==> config.mk <==
export PLATFORM = ihp-sg13g2
export DESIGN_NAME = mem_port_arbiter_flat
export DESIGN_NICKNAME = d
export VERILOG_FILES = /design/src/rtl/mem_port_arbiter_if.sv /design/src/rtl/mem_port_arbiter.sv /design/src/flat_wrapper.sv
export SDC_FILE = /design/constraint.sdc
export NUM_CORES = 1
export LEC_CHECK = 0
export ABC_AREA = 1
export BUFFER_PORTS_ARGS = -buffer_cell sg13g2_buf_2
export CORE_MARGIN = 20
export CORE_UTILIZATION = 30
export CTS_CLUSTER_DIAMETER = 30
export CTS_CLUSTER_SIZE = 5
export DETAILED_ROUTE_END_ITERATION = 6
export PLACE_DENSITY = 0.65
export SLEW_MARGIN = 5
export SYNTH_ARGS = -nofsm -noshare
export SYNTH_HDL_FRONTEND = slang
export SYNTH_SLANG_ARGS = --single-unit
==> constraint.sdc <==
create_clock -name clk -period 2.2 [get_ports clk]
set_input_delay 0.11 -clock clk [delete_from_list [all_inputs] [get_ports clk]]
set_output_delay 0.11 -clock clk [all_outputs]
set_load 0.02 [all_outputs]
==> src/rtl/mem_port_arbiter_if.sv <==
// Memory-side bus of the instruction/data port arbiter.
//   mem_req   : request, held high until the cycle mem_ack is seen
//   mem_we    : 1 = store, 0 = load/fetch
//   mem_size  : access size code (3'b010 = word)
//   mem_addr  : access address
//   mem_wdata : store data
//   mem_ack   : completion from memory; mem_rdata is valid in this cycle
//   mem_rdata : read data
// master modport: the arbiter side. slave modport: the memory side.
interface mem_port_arbiter_if #(
  parameter int AWIDTH = 32,
  parameter int DWIDTH = 32
);
  logic              mem_req;
  logic              mem_we;
  logic [2:0]        mem_size;
  logic [AWIDTH-1:0] mem_addr;
  logic [DWIDTH-1:0] mem_wdata;
  logic              mem_ack;
  logic [DWIDTH-1:0] mem_rdata;

  modport master (
    output mem_req, mem_we, mem_size, mem_addr, mem_wdata,
    input  mem_ack, mem_rdata
  );

  modport slave (
    input  mem_req, mem_we, mem_size, mem_addr, mem_wdata,
    output mem_ack, mem_rdata
  );
endinterface

==> src/rtl/mem_port_arbiter.sv <==
// Shares one memory port between an instruction-fetch requester (i_*) and a
// data requester (d_*). One transaction at a time: grant cycle, one or more
// wait cycles until mem_ack, then a one-cycle done pulse to the owner.
// Data normally wins; after MAX_DBURST back-to-back data grants with a fetch
// waiting, the fetch wins once.
// Ports:
//   clk, rst         : clock, synchronous active-high reset
//   i_req/i_addr     : fetch request and address (held until i_done)
//   i_rdata/i_done   : fetch data and one-cycle completion pulse
//   d_req/d_we/d_size/d_addr/d_wdata : data request fields (held until d_done)
//   d_rdata/d_done   : load data and one-cycle completion pulse
//   mem              : memory bus (master modport)
//   stall_if/stall_mem : pipeline stall requests (combinational)
module mem_port_arbiter #(
  parameter int DWIDTH     = 32,
  parameter int AWIDTH     = 32,
  parameter int MAX_DBURST = 4
) (
  input  logic                   clk,
  input  logic                   rst,
  input  logic                   i_req,
  input  logic [AWIDTH-1:0]      i_addr,
  output logic [DWIDTH-1:0]      i_rdata,
  output logic                   i_done,
  input  logic                   d_req,
  input  logic                   d_we,
  input  logic [2:0]             d_size,
  input  logic [AWIDTH-1:0]      d_addr,
  input  logic [DWIDTH-1:0]      d_wdata,
  output logic [DWIDTH-1:0]      d_rdata,
  output logic                   d_done,
  mem_port_arbiter_if.master     mem,
  output logic                   stall_if,
  output logic                   stall_mem
);

  typedef enum logic [1:0] {IDLE, IBUSY, DBUSY, DONE} state_t;

  localparam logic [3:0] DBURST_MAX = 4'(MAX_DBURST);
  localparam logic [2:0] SIZE_WORD  = 3'b010;

  state_t     state_reg;
  logic [3:0] dcount_reg;
  // Set for the single IDLE cycle that follows a done pulse of that side.
  logic       i_mask_reg;
  logic       d_mask_reg;

  logic i_wins;
  logic grant_i;
  logic grant_d;

  // Priority is decided on the raw requests. A masked requester keeps its
  // priority slot for that cycle: if it would have won, nobody is granted, so
  // a stale request is never reissued and the other side does not jump the
  // queue just because of the one-cycle mask.
  always_comb begin
    i_wins  = i_req && (!d_req || (dcount_reg == DBURST_MAX));
    grant_i = (state_reg == IDLE) && i_wins && !i_mask_reg;
    grant_d = (state_reg == IDLE) && !i_wins && d_req && !d_mask_reg;
  end

  assign stall_if  = i_req & ~i_done;
  assign stall_mem = d_req & ~d_done;

  always_ff @(posedge clk) begin
    if (rst) begin
      state_reg     <= IDLE;
      dcount_reg    <= '0;
      i_mask_reg    <= 1'b0;
      d_mask_reg    <= 1'b0;
      mem.mem_req   <= 1'b0;
      mem.mem_we    <= 1'b0;
      mem.mem_size  <= '0;
      mem.mem_addr  <= '0;
      mem.mem_wdata <= '0;
      i_done        <= 1'b0;
      d_done        <= 1'b0;
      i_rdata       <= '0;
      d_rdata       <= '0;
    end else begin
      i_done     <= 1'b0;
      d_done     <= 1'b0;
      i_mask_reg <= 1'b0;
      d_mask_reg <= 1'b0;
      case (state_reg)
        IDLE: begin
          if (grant_i) begin
            mem.mem_req   <= 1'b1;
            mem.mem_we    <= 1'b0;
            mem.mem_size  <= SIZE_WORD;
            mem.mem_addr  <= i_addr;
            mem.mem_wdata <= '0;
            dcount_reg    <= '0;
            state_reg     <= IBUSY;
          end else if (grant_d) begin
            mem.mem_req   <= 1'b1;
            mem.mem_we    <= d_we;
            mem.mem_size  <= d_size;
            mem.mem_addr  <= d_addr;
            mem.mem_wdata <= d_wdata;
            // Count only grants that made a waiting fetch wait longer.
            if (!i_req) begin
              dcount_reg <= '0;
            end else if (dcount_reg != DBURST_MAX) begin
              dcount_reg <= dcount_reg + 4'd1;
            end
            state_reg <= DBUSY;
          end
        end
        IBUSY: begin
          if (mem.mem_ack) begin
            mem.mem_req <= 1'b0;
            i_rdata     <= mem.mem_rdata;
            i_done      <= 1'b1;
            state_reg   <= DONE;
          end
        end
        DBUSY: begin
          if (mem.mem_ack) begin
            mem.mem_req <= 1'b0;
            d_rdata     <= mem.mem_rdata;
            d_done      <= 1'b1;
            state_reg   <= DONE;
          end
        end
        DONE: begin
          // The requester still shows its old request in the next cycle.
          i_mask_reg <= i_done;
          d_mask_reg <= d_done;
          state_reg  <= IDLE;
        end
        default: state_reg <= IDLE;
      endcase
    end
  end

endmodule

==> src/flat_wrapper.sv <==
// flat-port wrapper written by rule: the top's interface ports become plain ports
module mem_port_arbiter_flat 
#(
  parameter int DWIDTH     = 32,
  parameter int AWIDTH     = 32,
  parameter int MAX_DBURST = 4
)
  (clk, rst, i_req, i_addr, i_rdata, i_done, d_req, d_we, d_size, d_addr, d_wdata, d_rdata, d_done, stall_if, stall_mem, mem_mem_req, mem_mem_we, mem_mem_size, mem_mem_addr, mem_mem_wdata, mem_mem_ack, mem_mem_rdata);
  mem_port_arbiter_if #(.AWIDTH(AWIDTH), .DWIDTH(DWIDTH)) mem_i ();
  input  logic clk;
  input  logic rst;
  input  logic i_req;
  input  logic [AWIDTH-1:0] i_addr;
  output logic [DWIDTH-1:0] i_rdata;
  output logic i_done;
  input  logic d_req;
  input  logic d_we;
  input  logic [2:0] d_size;
  input  logic [AWIDTH-1:0] d_addr;
  input  logic [DWIDTH-1:0] d_wdata;
  output logic [DWIDTH-1:0] d_rdata;
  output logic d_done;
  output logic stall_if;
  output logic stall_mem;
  output wire logic [$bits(mem_i.mem_req)-1:0] mem_mem_req;
  output wire logic [$bits(mem_i.mem_we)-1:0] mem_mem_we;
  output wire logic [$bits(mem_i.mem_size)-1:0] mem_mem_size;
  output wire logic [$bits(mem_i.mem_addr)-1:0] mem_mem_addr;
  output wire logic [$bits(mem_i.mem_wdata)-1:0] mem_mem_wdata;
  input wire logic [$bits(mem_i.mem_ack)-1:0] mem_mem_ack;
  input wire logic [$bits(mem_i.mem_rdata)-1:0] mem_mem_rdata;
  assign mem_mem_req = mem_i.mem_req;
  assign mem_mem_we = mem_i.mem_we;
  assign mem_mem_size = mem_i.mem_size;
  assign mem_mem_addr = mem_i.mem_addr;
  assign mem_mem_wdata = mem_i.mem_wdata;
  assign mem_i.mem_ack = mem_mem_ack;
  assign mem_i.mem_rdata = mem_mem_rdata;
  mem_port_arbiter #(.DWIDTH(DWIDTH), .AWIDTH(AWIDTH), .MAX_DBURST(MAX_DBURST)) u_core (.clk(clk), .rst(rst), .i_req(i_req), .i_addr(i_addr), .i_rdata(i_rdata), .i_done(i_done), .d_req(d_req), .d_we(d_we), .d_size(d_size), .d_addr(d_addr), .d_wdata(d_wdata), .d_rdata(d_rdata), .d_done(d_done), .mem(mem_i), .stall_if(stall_if), .stall_mem(stall_mem));
endmodule
==> results of run 1 <==
## metrics by stage
stage          total power [mW]  hold slack [ns]  utilization, %
2_1_floorplan             5.354           0.2192               -
3_3_place_gp              5.959           0.2771           40.36
3_5_place_dp              5.985           0.2850           40.36
4_1_cts                   9.424         0.009428           50.71
5_1_grt                   9.772          0.02167           50.71
6_report                  9.377          0.02744           50.71
## where the power goes
| group | total [mW] | internal [mW] | switching (mW) |
|---|---|---|---|
| clock network | 3.12 | 2.17 | 0.944 |
| registers | 4.35 | 4.17 | 0.179 |
| logic | 1.91 | 0.822 | 1.08 |
## synthesized netlist by cell type
master	instances	area (um^2)
inv_2	5	36.29
nor3_2	1	16.33
nor3_1	4	36.29
nand4_1	1	10.89
buf_4	1	14.52
a22oi_1	35	379.7
a21oi_1	102	925.3
dfrbpq_1	143	7005
nor2_2	3	32.66
nor2_1	45	326.6
inv_8	1	18.14
o21ai_1	133	1207
nand3_1	4	36.29
xor2_1	1	14.52
and3_1	2	25.40
nand2_2	6	65.32
buf_1	23	166.9
buf_2	17	154.2
inv_1	38	206.8
nand2b_1	1	9.072
tiehi	1	7.258
buf_8	9	212.3
nand2_1	41	297.6
inv_4	2	21.77
## worst paths after layout
| check | startpoint | end | slack [ns] |
|---|---|---|---|
| min | d_addr[5] | u_core.mem.mem_addr[5] | 0.03 |
| min reg2reg | u_core.mem.mem_size[1] | u_core.mem.mem_size[1] | 0.29 |
| max reg2reg | u_core.state_reg[0] | u_core.mem.mem_addr[28] | 0.28 |
| max | u_core.state_reg[0] | u_core.mem.mem_addr[28] | 0.28 |
## logic make-up (layout without fill, tap and decap cells)
family	count (synthesis)	after routing	synth area share, %
other	1	143	0.06465
AOI/OAI and AO/OA	270	270	22.37
buffers and inverters	96	589	7.402
and+or+nand+nor	108	108	7.629
DFF	143	143	62.40
xor gates and xnor gates	1	1	0.1293
## metal layers
metal	GRT usage [%]	vias to the layer above	wire, um
Metal1	-	3357	-
Metal2	19.32	2843	17360
Metal3	12.68	112	14640
Metal4	0.2082	0	808
Metal5	0	-	0
## worst reg2reg max path: cells and delay by family (launching register included)
kind                   cells  stage delay, ns
DFF                        1            0.20
and+or+nand+nor            4            0.37
AOI/OAI and AO/OA          2            0.20
buffers and inverters      5            1.04
## cell type report
cell class / instances / area share, %
clock inverters: 15 / 0.4415
repair buffers: 479 / 28.10
multi-input cells: 379 / 18.30
tie cells: 143 / 5.612
clock buffers: 49 / 8.134
inverters: 46 / 1.531
flip-flops and latches: 143 / 37.88
==> qor.yml, run 1 <==
run_status:
  status: "finished, violations left"
  violations: "fanout limit"
global_routing:
  grt_pass1_vias: 6858
  grt_max_degree: 17
  grt_overflow: 0
  antenna_found_initial: 0
  grt_pass1_wl_mm: 48.95
  grtUsageTotal_pct: 7.871
min_path:
  whs_path_depth: 3
  hold_path.class: "in -> reg"
critical_path:
  cp_slowest_cell: "dlygate4sd3_1"
  cp_num_cells: 11
  max_stage_delay_ns: 0.38
  end_kind: "register"
  critical_path.most_common_cell: "buf_1"
  reg2reg_depth: 11
  critPathKind: "reg -> reg"
  critPathArrivalTime_ns: 2.17
  path_cells: "inv_2 -> nand2_2 -> nor2_2 -> nand3_1 -> nand2_2 -> buf_1 -> buf_1 -> buf_1 -> o21ai_1 -> a21oi_1 -> dlygate4sd3_1"
  crit_path_max_fanout: 8
  cp_num_buf_inv: 5
  crit_family: "buffers and inverters"
  startpoint_type: "register"
  worstPathRequired_ns: 2.45
clock_network:
  cts_tree: "done"
  cts.htree.levels: 5
  cts_resized: 0
  clk_pin_slew_ns: 0.02
  cts_buffers: 49
  cts_root_buffer: "buf_8"
  clkSinkCount: 143
  clk_latency_ns: 0.37
  cts_setup_buffers: 0
  cts_hold_buf: 134
  clockBufferDepth: 3
route:
  drt_iter0_drc: 334
  route.vias.total: 6312
  viasPerCell: 5.033
  drc: 0
  wl_mm: 32.81
  postRouteAntennaNets: 0
  wl_per_cell_um: 26.16
  drt_pre_antenna_iters: 4
synthesis:
  avgSynthCellArea_um2: 18.14
  synthesis.area_um2: 11230
  synth.distinct_cells: 24
  synth_seq_cells: 143
  yosysWarningCount: 1
  syn_inst: 619
  ys_seq_area_share_pct: 62.40
floorplan:
  chipHeight_um: 233.5
  io_pins: 274
  core_area_um2: 36470
  fp.dieW_um: 233.5
  n_tap_cell: 0
  dieArea_um2: 54500
  row_count: 50
  start_util_pct: 30.79
sta:
  worst_pin_slew_ns: 0.2137
  drv_fanout: 1
  period_share_pct: 87.42
  fin_crit_ns: 1.923
  clock_skew_ns: 0.003093
  slew_viol_final: 0
  hold_viol_final: 0
  rsz0062_at_grt: "false"
  fin_ws_ns: 0.2768
  fin_setup_tns_ns: 0
  slew_headroom_pct: 91.48
  clock.fmax_mhz: 520.0
  setup_viol: 0
placed_design:
  gp_congestion: 0.5840
  place_ws_ns: 0.6764
  placed_cells: 1056
  place.port_buffers: 273
  hpwl_mm: 24.31
  placed_area_um2: 14720
layout:
  seq_area_um2: 7005
  syn2layout_area_growth_pct: 64.71
  final_area_um2: 18490
  fillCellCount: 2038
  fin_nets: 1378
  drive_gt1_share_pct: 27.51
  final_common_cell: "buf_2"
  diodes: 0
  final_cell_mix: "buf_2 (278), dfrbpq_1 (143), tiehi (143), dlygate4sd3_1 (134), o21ai_1 (133)"
  instances_no_fill: 1254
  multi_input_area_um2: 3384
run:
  max_cap_viol_count: 0
power:
  max-vdd-ir-drop_v: 0.01239
  power_density_nw_per_um2: 507.0
  p_leak_nw: 1276
No activity file was read; power rests on OpenSTA's default activity.
==> inputs of run 2 (changes only) <==
--- a/config.mk
+++ b/config.mk
@@ -6,7 +6,7 @@
 export NUM_CORES = 1
 export LEC_CHECK = 0
 export ABC_AREA = 1
-export BUFFER_PORTS_ARGS = -buffer_cell sg13g2_buf_2
+export BUFFER_PORTS_ARGS = -buffer_cell sg13g2_buf_4
 export CORE_MARGIN = 20
 export CORE_UTILIZATION = 30
 export CTS_CLUSTER_DIAMETER = 30
==> run 2 against run 1 <==
  * The run still ends with fanout limit unresolved
  * First-iteration DRC count up 5.7%
  * Sequential cell count unchanged
  * Worst hold slack better by 0.019 ns
  * Clock skew up 0.0074 ns
  * Critical endpoint is now u_core.mem.mem_addr[5]
  * Largest cell class unchanged
  * Highest routed layer unchanged
==> qor.yml, run 2 (same netlist as run 1, synthesis figures left out) <==
route:
  route.vias.total: 6339
  wl_metal3_mm: 15.04
  viasPerCell: 5.063
  drt_iter0_drc: 353
  drt_pre_antenna_iters: 4
  wl_per_cell_um: 26.74
  postRouteAntennaNets: 0
  metal4WireLength_um: 750
  wl_metal2_mm: 17.69
  drc: 0
  wl_mm: 33.48
layout:
  final_cell_mix: "buf_4 (273), dfrbpq_1 (143), tiehi (143), o21ai_1 (133), dlygate4sd3_1 (133)"
  fillCellCount: 1911
  diodes: 0
  fin_util_pct: 54.70
  instances_no_fill: 1252
  syn2layout_area_growth_pct: 77.68
  drive_gt1_share_pct: 27.32
  final_common_cell: "buf_4"
  fin_nets: 1376
  final_area_um2: 19950
critical_path:
  startpoint: "u_core.dcount_reg[0]"
  r2r-start: "u_core.dcount_reg[0]"
  worstPathRequired_ns: 2.45
  end_kind: "register"
  cp_slowest_cell: "dlygate4sd3_1"
  startpoint_type: "register"
  cp_num_buf_inv: 5
  critPathKind: "reg -> reg"
  crit_path_max_fanout: 8
  max_stage_delay_ns: 0.40
  critPathArrivalTime_ns: 2.27
  reg2reg_depth: 12
  crit_family: "buffers and inverters"
  path_cells: "nor2_2 -> nand2_2 -> nand2_2 -> nand2_2 -> nand2_2 -> buf_1 -> buf_1 -> buf_1 -> buf_1 -> o21ai_1 -> a21oi_1 -> dlygate4sd3_1"
  worstReg2RegEnd: "u_core.mem.mem_addr[5]"
  r2r_slack_ns: 0.19
floorplan:
  start_util_pct: 30.79
  io_pins: 274
  core_area_um2: 36470
  dieArea_um2: 54500
  row_count: 50
  n_tap_cell: 0
  chipHeight_um: 233.5
  fp.dieW_um: 233.5
sta:
  fin_ws_ns: 0.1892
  fin_crit_ns: 2.011
  rsz0062_at_grt: "false"
  period_share_pct: 91.40
  setup_viol: 0
  clock.fmax_mhz: 497.3
  clock_skew_ns: 0.01053
  fin_setup_tns_ns: 0
  drv_fanout: 1
  hold-worst-slack_ns: 0.04669
  worst_pin_slew_ns: 0.2002
  slew_headroom_pct: 92.02
  slew_viol_final: 0
  hold_viol_final: 0
min_path:
  min_to: "u_core.mem.mem_addr[1]"
  hp-start: "d_addr[1]"
  hold_path.class: "in -> reg"
  whs_path_depth: 3
clock_network:
  clockBufferDepth: 3
  cts.htree.levels: 5
  cts_resized: 0
  cts_setup_buffers: 0
  clk_latency_ns: 0.37
  cts_hold_buf: 133
  clk_pin_slew_ns: 0.03
  cts_buffers: 49
  cts_tree: "done"
  clkSinkCount: 143
  cts_root_buffer: "buf_8"
power:
  max-vdd-ir-drop_v: 0.006325
  p_leak_nw: 1233
  total_power_mw: 9.645
  power_density_nw_per_um2: 483.5
placed_design:
  hpwl_mm: 24.77
  placed_area_um2: 16190
  gp_congestion: 0.5787
  placed_cells: 1055
  place.port_buffers: 273
  place_ws_ns: 0.6221
run_status:
  status: "finished, violations left"
  violations: "fanout limit"
global_routing:
  grtUsageTotal_pct: 8.090
  grt_max_degree: 17
  antenna_found_initial: 0
  grt_overflow: 0
  grt_pass1_wl_mm: 49.92
  grt_pass1_vias: 6845
run:
  max_cap_viol_count: 0
## run 2: cell count changes in the layout (fill, tap and decap cells not counted), sizes merged
cell | before | now
buf | 394 | 393
dlygate4sd3 | 134 | 133
## run 2: final cells by class
| type | instances | area [um^2] | share of cell area [%] |
|---|---|---|---|
| clock buffers | 49 | 1504 | 7.540 |
| clock inverters | 15 | 81.65 | 0.4093 |
| inverters | 46 | 283.0 | 1.419 |
| multi-input cells | 379 | 3384 | 16.96 |
| flip-flops and latches | 143 | 7005 | 35.12 |
| tie cells | 143 | 1038 | 5.202 |
| repair buffers | 477 | 6653 | 33.35 |
## run 2: where the power goes
part	internal, mW	total, mW	switching, mW
clock	2.17	3.13	0.957
combinational	1.06	2.15	1.10
sequential	4.17	4.36	0.187
## run 2: routing by layer
| metal | global-route usage (%) | part of all wire, % |
|---|---|---|
| Metal2 | 19.94 | 53 |
| Metal3 | 12.91 | 45 |
| Metal4 | 0.2883 | 2.2 |
| Metal5 | 0 | 0 |
## run 2: worst max-delay path by stage
| stage | depth (start not counted) | to |
|---|---|---|
| 6_report | 12 | u_core.mem.mem_addr[5] |
| 5_1_grt | 12 | u_core.mem.mem_addr[5] |
| 4_1_cts | 12 | u_core.mem.mem_addr[7] |
| 3_5_place_dp | 11 | u_core.mem.mem_addr[9] |
| 3_3_place_gp | 11 | u_core.mem.mem_addr[7] |
| 2_1_floorplan | 12 | u_core.state_reg[1] |
## run 2: worst register-to-register path, stage by stage, from the launching register on
cell and delay [ns]:
dfrbpq_1 0.19, nor2_2 0.09, nand2_2 0.06, nand2_2 0.04, nand2_2 0.04, nand2_2 0.06
buf_1 0.18, buf_1 0.20, buf_1 0.20, buf_1 0.23, o21ai_1 0.10, a21oi_1 0.10
dlygate4sd3_1 0.40
==> inputs of run 3 (changes only) <==
--- a/config.mk
+++ b/config.mk
@@ -5,14 +5,13 @@
 export SDC_FILE = /design/constraint.sdc
 export NUM_CORES = 1
 export LEC_CHECK = 0
-export ABC_AREA = 1
 export BUFFER_PORTS_ARGS = -buffer_cell sg13g2_buf_4
 export CORE_MARGIN = 20
 export CORE_UTILIZATION = 30
 export CTS_CLUSTER_DIAMETER = 30
 export CTS_CLUSTER_SIZE = 5
 export DETAILED_ROUTE_END_ITERATION = 6
-export PLACE_DENSITY = 0.65
+export SETUP_SLACK_MARGIN = 0.05
 export SLEW_MARGIN = 5
 export SYNTH_ARGS = -nofsm -noshare
 export SYNTH_HDL_FRONTEND = slang
==> run 3 against run 2 <==
  * The flow still finishes with violations (fanout limit)
  * Total power fell by 16%
  * Cell count grew 5.7%
  * Critical endpoint is now u_core.mem.mem_addr[25]
  * Synthesized area rose by 5.9%
  * Sequential share of layout area fell by 0.91 points
  * Clock power hardly changed
  * Synthesized cell count up 11%
  * Via count rose by 4.7%
  * Critical path type is now in -> reg
  * Register-to-register slack improved by 0.15 ns
==> qor.yml, run 3 <==
clock_network:
  clockBufferDepth: 3
  cts_buffers: 49
  clk_pin_slew_ns: 0.03
  cts_setup_buffers: 0
  cts.htree.levels: 5
  clkSinkCount: 143
  cts_root_buffer: "buf_8"
  clk_latency_ns: 0.37
  cts_tree: "done"
floorplan:
  start_util_pct: 31.05
  fp.dieW_um: 239.1
  chipHeight_um: 239.1
  dieArea_um2: 57180
  core_area_um2: 38310
  row_count: 51
  io_pins: 274
  n_tap_cell: 0
synthesis:
  synthMuxAreaShare_pct: 0.1525
  synth_comb_area_leader: "simple AND/OR/NAND/NOR gates"
  synthesis.area_um2: 11900
  yosys-top-cells-count: "nand2_1 (229), dfrbpq_1 (143), a21oi_1 (140)"
  synth.distinct_cells: 29
  ys_seq_area_share_pct: 58.89
  yosysTopAreaCellShare_pct: 58.89
  synth-simple-area-share_pct: 16.90
  synth_flop_cell: "dfrbpq_1"
  yosysWarningCount: 1
  avgSynthCellArea_um2: 17.29
  synth_seq_cells: 143
  synthTopCellsByArea: "dfrbpq_1 (59%), nand2_1 (14%), a21oi_1 (11%)"
  synth_top_area_cell: "dfrbpq_1"
  synth-xor-area-share_pct: 0
  synth_most_common_cell: "nand2_1"
  syn_inst: 688
  synth_compound_area_share_pct: 15.47
run_status:
  status: "finished, violations left"
  violations: "fanout limit"
global_routing:
  antenna_found_initial: 0
  grt_pass1_wl_mm: 52.80
  grtUsageTotal_pct: 8.034
  grt_overflow: 0
  grt_pass1_vias: 7078
  grt_max_degree: 17
power:
  p_sw_share_pct: 19.46
  clkPwrFrac_pct: 38.6
  internal_power_mw: 6.547
  power_density_nw_per_um2: 397.0
  total_power_mw: 8.131
  p_switching_mw: 1.582
  p_leak_nw: 1311
  max-vdd-ir-drop_v: 0.004494
  combinationalPowerShare_pct: 14.1
  seq_power_share_pct: 47.3
sta:
  hold-worst-slack_ns: 0.1007
  slew_viol_final: 0
  hold_viol_final: 0
  fin_crit_ns: 1.863
  period_share_pct: 84.68
  clock.fmax_mhz: 536.8
  fin_setup_tns_ns: 0
  worst_pin_slew_ns: 0.3610
  rsz0062_at_grt: "false"
  drv_fanout: 1
  slew_headroom_pct: 85.60
  setup_viol: 0
  clock_skew_ns: 0.004989
run:
  max_cap_viol_count: 0
route:
  drc: 0
  viasPerCell: 5.016
  wl_mm: 34.94
  route.vias.total: 6636
  postRouteAntennaNets: 0
  drt_pre_antenna_iters: 4
  wl_per_cell_um: 26.41
  drt_iter0_drc: 297
critical_path:
  startpoint_type: "input port"
  worstPathRequired_ns: 2.44
  critPathArrivalTime_ns: 2.11
  critPathKind: "in -> reg"
  cp_slowest_cell: "dlygate4sd3_1"
  max_stage_delay_ns: 0.41
  end_kind: "register"
  crit_path_max_fanout: 8
  path_cells: "dlygate4sd3_1 -> buf_4 -> inv_2 -> nor4_2 -> nor2b_2 -> buf_1 -> buf_1 -> a21oi_1 -> a221oi_1 -> dlygate4sd3_1"
min_path:
  hold_path.class: "in -> reg"
placed_design:
  place.port_buffers: 273
  placed_area_um2: 16690
  gp_congestion: 0.5992
  hpwl_mm: 26.31
layout:
  fillCellCount: 2046
  drive_gt1_share_pct: 25.09
  diodes: 0
  syn2layout_area_growth_pct: 72.16
  final_common_cell: "buf_4"
  final_cell_mix: "buf_4 (274), nand2_1 (229), dfrbpq_1 (143), tiehi (143), a21oi_1 (140)"
  fin_nets: 1447
  final_area_um2: 20480
## run 3: changes by cell type in the layout (fill, tap and decap cells not counted), sizes merged, moves of 3 or more
cell / before / now
a221oi: 0 / 34
a22oi: 35 / 0
nand3: 4 / 8
nor3: 5 / 2
inv: 61 / 51
nand2: 47 / 229
o21ai: 133 / 4
and2: 0 / 5
a21oi: 102 / 141
buf: 393 / 403
nor2: 48 / 11
nor2b: 0 / 4
## run 3: timing repair
item                                    in CTS  in global routing
hold endpoints to repair                   135                  0
gates resized for setup                      0                  0
endpoints found under the setup margin       0                  0
hold buffers                               135                  0
## run 3: final timing paths
kind | start | endpoint | slack (ns) | depth (start not counted)
max | i_req | u_core.mem.mem_addr[25] | 0.34 | 10
min | d_req | u_core.dcount_reg[0] | 0.10 | 5
max reg2reg | u_core.dcount_reg[2] | u_core.mem.mem_addr[0] | 0.34 | 9
min reg2reg | u_core.i_rdata[7] | u_core.i_rdata[7] | 0.30 | 2
## run 3: logic make-up (layout without fill, tap and decap cells)
kind of cell           after synthesis  count (layout)
buffers and inverters               96             589
flip-flops                         143             143
other                                1             143
AND/OR/NAND/NOR                    266             266
AO/OA/AOI/OAI                      181             181
multiplexers                         1               1
## run 3: area by class of cell
class	instances	area, um^2	share of cell area (%)
clock buffers	49	1504	7.345
clock inverters	15	81.65	0.3987
inverters	36	197.8	0.9657
multi-input cells	448	3868	18.89
flip-flops and latches	143	7005	34.21
tie cells	143	1038	5.068
repair buffers	489	6784	33.13
## run 3: through the flow
| stage | setup WS [ns] | std cells | util [%] |
|---|---|---|---|
| 3_5_place_dp | 0.6157 | 1124 | 43.56 |
| 6_report | 0.3371 | 1323 | 53.46 |
| 3_3_place_gp | 0.7238 | 1124 | 43.56 |
| 4_1_cts | 0.3502 | 1323 | 53.46 |
| 5_1_grt | 0.1982 | 1323 | 53.46 |
| 2_1_floorplan | 1.117 | 830 | - |
## run 3: worst max-delay path: cells and delay by family
family                 cells  cell delay [ns]
and+or+nand+nor            2             0.42
AOI/OAI and AO/OA          2             0.23
buffers and inverters      6             1.34
## run 3: metal layers
| layer | up-vias | global-route usage (%) | routed length (um) |
|---|---|---|---|
| Metal5 | - | 0 | 36 |
| Metal4 | 4 | 0 | 386 |
| Metal3 | 104 | 13.75 | 16550 |
| Metal2 | 3006 | 18.91 | 17960 |
| Metal1 | 3522 | - | - |
## run 3: power groups by stage
stage / Combinational [mW] / Sequential (mW) / Clock [mW]
finish: 1.14 / 3.85 / 3.14
CTS: 1.14 / 3.85 / 3.18
floorplan: 0.417 / 3.96 / 0
detailed placement: 0.934 / 3.88 / 0
global route: 1.24 / 3.86 / 3.31
global placement: 0.928 / 3.87 / 0
